===== src/rtl/decoder_scan_ctrl.sv =====
// Scan sequencer for a 4-to-16 decoder: visits eligible channels in ascending order,
// holds each for dwell+1 cycles and inserts a one-cycle sel_en=0 gap between channels.
module decoder_scan_ctrl #(
  parameter int unsigned DWELL_W = 8
) (
  input  logic               clk,
  input  logic               rst_n,
  input  logic               start,
  input  logic               stop,
  input  logic               mode,
  input  logic [3:0]         last_ch,
  input  logic [DWELL_W-1:0] dwell,
  input  logic [15:0]        skip_mask,
  output logic [3:0]         sel,
  output logic               sel_en,
  output logic               busy,
  output logic               done,
  output logic               wrap
);

  typedef enum logic [1:0] {StIdle, StActive, StGap} state_e;

  state_e             state_q;
  logic [DWELL_W-1:0] cnt_q;
  logic               cfg_mode_q;
  logic [3:0]         cfg_last_q;
  logic [DWELL_W-1:0] cfg_dwell_q;
  logic [15:0]        cfg_mask_q;

  // Returns {found, index} of the lowest eligible channel at or above lo.
  function automatic logic [4:0] find_from(input logic [15:0] mask, input logic [3:0] last,
                                           input logic [4:0] lo);
    logic [4:0] res;
    res = '0;
    for (int i = 15; i >= 0; i--) begin
      if (i >= int'(lo) && i <= int'(last) && !mask[i]) res = {1'b1, 4'(i)};
    end
    return res;
  endfunction

  logic [4:0] first_in;
  logic [4:0] first_cfg;
  logic [4:0] next_cfg;

  assign first_in  = find_from(skip_mask, last_ch, 5'd0);
  assign first_cfg = find_from(cfg_mask_q, cfg_last_q, 5'd0);
  assign next_cfg  = find_from(cfg_mask_q, cfg_last_q, {1'b0, sel} + 5'd1);

  always_ff @(posedge clk or negedge rst_n) begin
    if (!rst_n) begin
      state_q     <= StIdle;
      cnt_q       <= '0;
      cfg_mode_q  <= 1'b0;
      cfg_last_q  <= '0;
      cfg_dwell_q <= '0;
      cfg_mask_q  <= '0;
      sel         <= '0;
      sel_en      <= 1'b0;
      busy        <= 1'b0;
      done        <= 1'b0;
      wrap        <= 1'b0;
    end else begin
      done <= 1'b0;
      wrap <= 1'b0;
      unique case (state_q)
        StIdle: begin
          sel    <= '0;
          sel_en <= 1'b0;
          busy   <= 1'b0;
          if (start && !stop) begin
            cfg_mode_q  <= mode;
            cfg_last_q  <= last_ch;
            cfg_dwell_q <= dwell;
            cfg_mask_q  <= skip_mask;
            if (first_in[4]) begin
              state_q <= StActive;
              sel     <= first_in[3:0];
              sel_en  <= 1'b1;
              busy    <= 1'b1;
              cnt_q   <= dwell;
            end else begin
              done <= 1'b1;
            end
          end
        end
        StActive: begin
          if (stop) begin
            state_q <= StIdle;
            sel     <= '0;
            sel_en  <= 1'b0;
            busy    <= 1'b0;
          end else if (cnt_q == '0) begin
            sel_en <= 1'b0;
            if (next_cfg[4]) begin
              state_q <= StGap;
            end else if (!cfg_mode_q) begin
              state_q <= StIdle;
              sel     <= '0;
              busy    <= 1'b0;
              done    <= 1'b1;
            end else begin
              state_q <= StGap;
              wrap    <= 1'b1;
            end
          end else begin
            cnt_q <= cnt_q - DWELL_W'(1);
          end
        end
        StGap: begin
          if (stop) begin
            state_q <= StIdle;
            sel     <= '0;
            sel_en  <= 1'b0;
            busy    <= 1'b0;
          end else begin
            // No higher eligible channel means this gap precedes a wrap.
            state_q <= StActive;
            sel     <= next_cfg[4] ? next_cfg[3:0] : first_cfg[3:0];
            sel_en  <= 1'b1;
            cnt_q   <= cfg_dwell_q;
          end
        end
        default: begin
          state_q <= StIdle;
          sel     <= '0;
          sel_en  <= 1'b0;
          busy    <= 1'b0;
        end
      endcase
    end
  end

endmodule


===== config.mk =====
export PLATFORM = ihp-sg13g2
export DESIGN_NAME = decoder_scan_ctrl
export DESIGN_NICKNAME = d
export VERILOG_FILES = /design/src/rtl/decoder_scan_ctrl.sv
export SDC_FILE = /design/constraint.sdc
export NUM_CORES = 1
export LEC_CHECK = 0
export BUFFER_PORTS_ARGS = -buffer_cell sg13g2_buf_4
export CORE_ASPECT_RATIO = 0.7
export CORE_MARGIN = 25
export CORE_UTILIZATION = 44
export CTS_CLUSTER_SIZE = 6
export DETAILED_ROUTE_END_ITERATION = 10
export GPL_ROUTABILITY_DRIVEN = 0
export PLACE_DENSITY = 0.65
export SLEW_MARGIN = 20
export SYNTH_ARGS = -nofsm -noshare
export SYNTH_HDL_FRONTEND = slang
export SYNTH_SLANG_ARGS = --single-unit

===== constraint.sdc =====
create_clock -name clk -period 1.57 [get_ports clk]
set_clock_uncertainty 0.1 [all_clocks]
set_input_delay 0.314 -clock clk [delete_from_list [all_inputs] [get_ports clk]]
set_output_delay 0.314 -clock clk [all_outputs]
set_load 0.005 [all_outputs]

# == Yosys cells after proc, flatten, opt, wreduce, memory -nomap -nowiden ==
# Cells that the tools add are included.
# word_totals
reg_bits,47
latchBits,0
ram_bits,0
mem_bits_ro,0
output_inout_bits,8
elab_cells,267
n_memories,0
# op_classes
addsub,2
mul,0
div,0
order_cmp,46
eq_ne,11
shift,0
muxes,95
n_bitwise,0
reduce_logical,102
# op_table
operator,count
two-way mux 5 bit,32
two-way mux 4 bit,24
<= comparator 4 bit (first input constant),16
logical AND 1 bit,62
greater-or-equal comparator 4 x 5 -> 1 bit (first input constant),8
two-way mux 8 bit,5
<= comparator 3 x 4 -> 1 bit (first input constant),8
logical NOT 1 bit,32
case mux 8 bit (3 select lines),1
two-way mux 1 bit,22
greater-or-equal comparator 3 x 5 -> 1 bit (first input constant),4
<= comparator 2 x 4 -> 1 bit (first input constant),4
two-way mux 2 bit,6
!= test 2 bit (second input constant),6
case mux 4 bit (3 select lines),1
greater-or-equal comparator 1 x 5 -> 1 bit (first input constant),2
greater-or-equal comparator 2 x 5 -> 1 bit (first input constant),2
!= test 3 bit (second input constant),3
<= comparator 1 x 4 -> 1 bit (first input constant),2
logical NOT 8 bit,1
subtractor 8 x 1 -> 8 bit (second input constant),1
case mux 1 bit (3 select lines),2
case mux 2 bit (3 select lines),1
AND reduction 3 bit,2
9 further kinds,9

# == Logic depth before layout (Yosys ltp) ==
# Gate-level depths: netlist of run 1.
# logic_depth
depth_word,24
depth_mapped,11
ltp_nobuf,8

# == Least setup slack after synthesis of run 1 ==
# OpenSTA, ideal clock, no wires.
# synth_path
kind,reg-to-reg
from,reg cfg_last_q[1]
to,reg sel[3]
setup_time_ps,122
arrival_time_ps,1468
required_ps,1348
setup_slack_ps,-120
stages_incl_launch_ff,10
period_less_slack_ps,1690
cell_sequence,dfrbpq_1 -> buf_16 -> nor2_2 -> a221oi_1 -> a21o_1 -> or4_1 -> nor4_2 -> nand3b_1 -> nand2_2 -> mux2_1
# synth_via
elab_chain_cells,22
word_cells_on_any_way,97
cone_classes,order compare: 15; eq/ne: 1; mux: 35; reduce/logical: 46
# synth_lines
item,line,source
"start, declared",26,logic [3:0] cfg_last_q;
"start signal, assigned",72,cfg_last_q <= last_ch;
<= comparator 4 bit,36,"if (i >= int'(lo) && i <= int'(last) && !mask[i]) res = {1'b1, 4'(i)};"
logical AND 1 bit (2 in a row),36,
two-way mux 5 bit (16 in a row),36,
two-way mux 4 bit,118,sel <= next_cfg[4] ? next_cfg[3:0] : first_cfg[3:0];
two-way mux 4 bit,110,if (stop) begin
case mux 4 bit (3 select lines),65,unique case (state_q)
"end signal, assigned",77,sel <= first_in[3:0];
"end signal, assigned",118,
"end, declared",14,"output logic [3:0] sel,"
# Several ways; a longest one is shown, not always the timed one.
# A chain may end at the register's enable or synchronous reset.

# == Worst setup path after layout of run 1 ==
# layout_path
from,reg cfg_last_q[2]
to,reg sel[3]
# The elaborated chain is that of the path after synthesis.

==> run_results.csv, run 1 <==
group,metric,value,unit
global_route,grt_pass1_wl,24500,microns
setup_path,critPathSlowestCell,"dfrbpq_2",
global_route,grt.total_usage,6.95,%
finish,layout_commonest_cell,"buf_1",
route,remaining_drc_errors,0,
route,dr_wl_metal4,303,microns
global_route,grt_max_degree,9,
hold_path,worstHoldStart,"cfg_mask_q[1]",
setup_path,critical-path-max-stage-delay,0.22,ns
timing,worstMarginPinSlew,0.240,ns
route,detail-route-antenna-nets,0,
floorplanning,die_area,29600,sq um
run,drv_cap,0,
timing,finalWorstSetupSlack,-0.0865,ns
setup_path,required,1.52,ns
yosys,ys_warn_count,1,
route,wl_per_cell,24.3,microns
global_route,grt_util_metal3,13.8,%
setup_path,crit_path_cell_trace,"buf_2, nor2_2, a221oi_1, a21o_1, or4_1, nor4_2, nand3b_1, buf_4, nand2_2, mux2_1",
floorplanning,tap_cells,0,
clocking,clock_sinks,47,
timing,min_period,1.66,ns
finish,postLayoutCoreUtil,58.0,%
finish,nNetsFinal,676,
status,violations,"negative setup slack",
global_route,grt_util_metal2,13.9,%
route,routed_wl,15700,microns
setup_path,arrival,1.61,ns
yosys,synth_top_area_share,35.5,%
timing,rsz0062_at_grt,"true",
yosys,syn_inst,464,
timing,drv_fanout,0,
timing,slew_headroom,90.4,%
clocking,insertion_delay,0.18,ns
setup_path,endpoint_kind,"register",
setup_path,cp-start-kind,"register",
setup_path,path_buf_inv,2,
clocking,cts-buffers-inserted,9,
finish,antenna_cells,0,
setup_path,crit_path_max_fanout,8,
setup_path,r2r.worst_path.cells,10,
timing,finalCritPeriodShare,106,%
power_and_ir_drop,p_per_area,558,nW/um^2
hold_path,hold_end,"cfg_mask_q[1]",
finish,area_growth,26.9,%
floorplanning,start_util,45.7,%
floorplanning,fp-row-count,26,
finish,layout-drive-gt1-share,16.1,%
global_route,metal4_usage,0,%
timing,final-setup-viol-count,6,
yosys,yosysSeqAreaShare,35.5,%
floorplanning,dieWidth,195,microns
timing,hold_ws,0.205,ns
yosys,syn-num-nets,497,
yosys,synth_cell_types,37,
setup_path,timing.rr.end,"sel[3]",
route,metal3_length,8500,microns
global_route,antenna_found_initial,0,
yosys,synthTopCellsByArea,"dfrbpq_1, o21ai_1, mux2_1",
yosys,synth.cell_area,6490,sq um
route,vias_per_cell,6.05,
yosys,syn_area_per_cell,14.0,sq um
setup_path,critPathTopFamily,"simple AND/OR/NAND/NOR gates",
status,status,"finished with violations",
timing,fmax,604,MHz
global_route,grt_pass1_vias,3999,
route,firstDrtPassIters,4,
floorplanning,die_h,152,microns
setup_path,crit-reg2reg-launch,"cfg_last_q[2]",
clocking,cts_root_buf,"buf_8",
route,vias,3915,
clocking,cts_hold_buffers,0,
route,wl_metal2,6900,microns
floorplanning,core_area,14200,sq um
hold_path,hold_depth,2,
placed_design,hpwlAfterDp,12700,microns
yosys,yosysTopAreaCell,"dfrbpq_1",
setup_path,r2r_setup_slack,-0.09,ns
clocking,clockBufferDepth,2,
finish,final_cell_mix,"buf_1, o21ai_1, buf_4",
route,drt-initial-drc-count,203,
clocking,path_clk_slew,0.03,ns
yosys,synth-seq-cells,47,
global_route,overflow,0,
timing,drv_slew,0,
power_and_ir_drop,peakVddDrop,9.93,mV
placed_design,port_buffers,40,
clocking,htree_levels,3,
power_and_ir_drop,total_leakage_power,0.416,uW
global_route,top_usage_layer,"Metal2",
clocking,cts_tree,"built",
hold_path,hold_class,"reg2reg",
setup_path,worstSetupPathType,"reg2reg",
floorplanning,ios,41,
timing,hold_viol,0,
==> routing by layer <==
| metal | up-vias | share of wire [%] |
|---|---|---|
| Metal2 | 1810 | 44 |
| Metal4 | 0 | 1.9 |
| Metal5 | - | 0 |
| Metal1 | 2023 | - |
| Metal3 | 82 | 54 |
==> worst max-delay path by stage <==
| stage | startpoint | end | slack, ns | cells past startpoint |
|---|---|---|---|---|
| after global routing | cfg_last_q[1] | sel[3] | -0.18 | 10 |
| after CTS | cfg_last_q[2] | sel[0] | -0.05 | 10 |
| final | cfg_last_q[2] | sel[3] | -0.09 | 10 |
| after global placement | last_ch[1] | cnt_q[4] | -0.16 | 11 |
| after detailed placement | last_ch[1] | cnt_q[6] | -0.22 | 11 |
| after floorplan | cfg_last_q[1] | sel[3] | -0.02 | 8 |
==> synth_stat cells (all sizes together) <==
| cell type | instances |
|---|---|
| o21ai | 64 |
| dfrbpq | 47 |
| nand2 | 42 |
| a21oi | 35 |
| nor2 | 35 |
| buf | 32 |
| mux2 | 28 |
| nand2b | 28 |
| inv | 20 |
| nor2b | 20 |
| nand3 | 16 |
| nor3 | 16 |
| a22oi | 14 |
| and2 | 14 |
| a21o | 11 |
| nor4 | 9 |
| or2 | 8 |
| a221oi | 7 |
| nand4 | 6 |
| or3 | 3 |
| or4 | 3 |
| and4 | 2 |
| nand3b | 2 |
| and3 | 1 |
| xnor2 | 1 |
==> sequential cells by signal (all words and copies together) (netlist names) <==
signal,count
cfg_mask_q,16
sel_en,1
wrap,1
busy,1
state_q,2
sel,4
done,1
cfg_last_q,4
cfg_mode_q,1
cfg_dwell_q,8
cnt_q,8
==> where the power goes <==
| part | switching, uW | internal (uW) |
|---|---|---|
| clock network | 314 | 459 |
| logic | 827 | 790 |
| registers | 169 | 2040 |
==> stage by stage <==
| stage | setup TNS, ns | cell area, sq um | cells | worst slack, ns | total power, uW |
|---|---|---|---|---|---|
| finish | -0.296 | 8240 | 647 | -0.0865 | 4600 |
| global route | -1.10 | 8240 | 647 | -0.179 | 4840 |
| CTS | -0.133 | 8110 | 635 | -0.0463 | 4530 |
| detailed placement | -1.93 | 7760 | 611 | -0.216 | 3730 |
| global placement | -1.28 | 7760 | 611 | -0.155 | 3690 |
| floorplan | -0.0310 | 6560 | 464 | -0.0155 | 3210 |
==> logic make-up after synthesis <==
| group | Yosys count | synth area share, % |
|---|---|---|
| and+or+nand+nor | 205 | 28.6 |
| AOI/OAI and AO/OA | 131 | 20.0 |
| buffers and inverters | 52 | 7.88 |
| DFF | 47 | 35.5 |
| muxes | 28 | 7.82 |
| xor gates and xnor gates | 1 | 0.224 |
==> tightest hold or removal path, stage by stage (launching register included) <==
cell      delay [ns]
dfrbpq_1        0.19
nand2_1         0.04
o21ai_1         0.04
==> cell type report <==
class | instances | area (sq um)
clock buffer | 14 | 249
clock inverter | 1 | 5.44
fill | 818 | 5960
inverter | 20 | 111
multi-input combinational | 365 | 3730
sequential | 47 | 2310
timing repair buffer | 200 | 1830
==> timing repair <==
item,4_1_cts,5_1_grt
endpoints found under the setup margin,11,15
setup buffers,9,12
pin swaps,3,10
gates resized for setup,6,11
Note: power is estimated with default switching activity, not from simulation.
==> run 2: changes to the inputs <==
ABC_CLOCK_PERIOD_IN_PS = 1570   (was default)
BUFFER_PORTS_ARGS = -buffer_cell sg13g2_buf_2   (was -buffer_cell sg13g2_buf_4)
CORE_UTILIZATION = 54   (was 44)
PLACE_DENSITY = 0.78   (was 0.65)
==> run 2 against run 1 <==
- the flow still finishes with violations (negative setup slack)
- combinational power is 6% lower
- count of clock-buffer cells in the layout up 1
- hold slack got worse by 0.035 ns
- cell count is 3.4% lower
- global-route usage rose by 0.97 points
- highest routed layer is now Metal5
==> run_results.csv, run 2 (synthesis gave the netlist of run 1 again) <==
group,metric,value,unit
timing,finalCritPeriodShare,111,%
timing,slew_headroom,90.4,%
finish,layout_commonest_cell,"buf_1",
status,status,"finished with violations",
floorplanning,tap_cells,0,
setup_path,crit_path_cell_trace,"buf_1, buf_1, nand2b_1, o21ai_1, and2_1, or4_1, nor4_2, nand3b_1, buf_4, nand2_2, mux2_1",
finish,largest-register,"cfg_mask_q",
setup_path,worstSetupPathType,"reg2reg",
floorplanning,core_area,11400,sq um
clocking,path_clk_slew,0.05,ns
timing,hold_viol,0,
status,violations,"negative setup slack",
setup_path,arrival,1.76,ns
global_route,overflow,0,
setup_path,endpoint_kind,"register",
route,firstDrtPassIters,5,
global_route,grt_max_degree,9,
clocking,clockBufferDepth,2,
clocking,cts_tree,"built",
floorplanning,dieWidth,181,microns
setup_path,cp_common_cell,"buf_1",
floorplanning,ios,41,
route,wl_metal2,6530,microns
route,dr_wl_metal4,651,microns
power_and_ir_drop,p_sw,1260,uW
route,vias_per_cell,6.27,
clocking,cts_hold_buffers,0,
route,routed_wl,15100,microns
timing,min_period,1.75,ns
power_and_ir_drop,clkPwrFrac,12.6,%
timing,drv_slew,0,
power_and_ir_drop,total_leakage_power,0.267,uW
floorplanning,die_area,25700,sq um
timing,worstMarginPinSlew,0.242,ns
timing,final-setup-viol-count,7,
clocking,cts_root_buf,"buf_4",
placed_design,placed_cell_area,7480,sq um
global_route,grt.total_usage,7.92,%
finish,largest_register_ffs,16,
clocking,clock_sinks,47,
timing,finalWorstSetupSlack,-0.177,ns
timing,drv_fanout,0,
power_and_ir_drop,p_seq_share,51.8,%
power_and_ir_drop,p_sw_share,29.6,%
route,detail-route-antenna-nets,0,
clocking,insertion_delay,0.23,ns
floorplanning,die_h,142,microns
power_and_ir_drop,power.internal,3010,uW
setup_path,r2r_setup_slack,-0.18,ns
hold_path,hold_class,"in2reg",
route,wl_per_cell,24.2,microns
finish,postLayoutCoreUtil,68.3,%
finish,layout-drive-gt1-share,14.4,%
finish,antenna_cells,0,
setup_path,required,1.58,ns
timing,fmax,572,MHz
placed_design,hpwlAfterDp,12400,microns
finish,reg_top3,"cfg_mask_q: 16 flops, cfg_dwell_q: 8 flops, cnt_q: 8 flops",
floorplanning,fp-row-count,23,
finish,area_growth,19.4,%
setup_path,crit_path_max_fanout,5,
placed_design,port_buffers,40,
route,metal3_length,7920,microns
run,drv_cap,0,
clocking,cts-buffers-inserted,9,
route,vias,3916,
floorplanning,start_util,57.2,%
finish,nNetsFinal,653,
setup_path,cp-start-kind,"register",
route,remaining_drc_errors,0,
global_route,antenna_found_initial,0,
clocking,htree_levels,3,
finish,final_cell_mix,"buf_1, o21ai_1, buf_2",
setup_path,critPathSlowestCell,"or4_1",
route,drt-initial-drc-count,349,
power_and_ir_drop,peakVddDrop,7.36,mV
global_route,grt_pass1_wl,23800,microns
power_and_ir_drop,p_comb_share,35.7,%
power_and_ir_drop,p_per_area,551,nW/um^2
timing,rsz0062_at_grt,"true",
setup_path,critical-path-max-stage-delay,0.24,ns
finish,finalInstanceArea,7750,sq um
global_route,grt_pass1_vias,3881,
==> run 2: cell count changes in the layout (fill, tap and decap cells not counted), sizes merged <==
| cell | change |
|---|---|
| buf | -22 |
==> run 2: critical path: cells and delay by family, from the launching register on <==
family                 cells  cell delay [ns]
flip-flops                 1             0.21
multiplexers               1             0.15
buffers and inverters      3             0.25
AND/OR/NAND/NOR            6             0.82
AO/OA/AOI/OAI              1             0.08
==> run 2: layout make-up <==
type	count	area [sq um]
Multi-Input combinational cell	365	3710
Fill cell	588	3600
Inverter	20	111
Clock buffer	15	174
Sequential cell	47	2310
Clock inverter	1	5.44
Timing Repair Buffer	177	1440
==> run 2: worst paths after layout <==
path	startpoint	to	cells after the start
max	cfg_last_q[0]	sel[3]	11
min	mode	cfg_mode_q	2
max reg2reg	cfg_last_q[0]	sel[3]	11
min reg2reg	cfg_mask_q[1]	cfg_mask_q[1]	2
max in group asynchronous	rst_n	cfg_last_q[2]	3
min in group asynchronous	rst_n	cfg_dwell_q[6]	1
==> run 2: through the flow <==
| step | cells | power (uW) | hold slack [ns] | worst slack (ns) | TNS, ns |
|---|---|---|---|---|---|
| finish | 625 | 4270 | 0.170 | -0.177 | -0.995 |
| CTS | 623 | 4220 | 0.161 | -0.115 | -0.553 |
| global placement | 603 | 3610 | 0.182 | -0.0689 | -0.559 |
| detailed placement | 603 | 3670 | 0.183 | -0.152 | -1.71 |
| global route | 625 | 4490 | 0.143 | -0.260 | -1.70 |
| floorplan | 464 | 3210 | 0.162 | -0.0155 | -0.0310 |
==> run 2: repair_timing <==
item                                   in CTS  in global routing
pin swaps                                   2                  4
gates resized for setup                     3                  7
setup endpoints to repair                   6                 16
endpoints found under the hold margin       0                  0
setup buffers                               4                  3
==> run 2: per-layer routing <==
metal	global-route usage [%]	part of all wire, %	up-vias
Metal1	-	-	1983
Metal4	0	4.3	2
Metal2	17.1	43	1774
Metal5	0	0.040	-
Metal3	14.8	52	157
==> run 2: power by group through the flow <==
stage,registers (uW),logic (uW),clock network (uW)
after global routing,2230,1660,593
after CTS,2200,1480,543
after floorplan,2160,1050,0
after detailed placement,2220,1450,0
final,2210,1520,536
after global placement,2210,1410,0
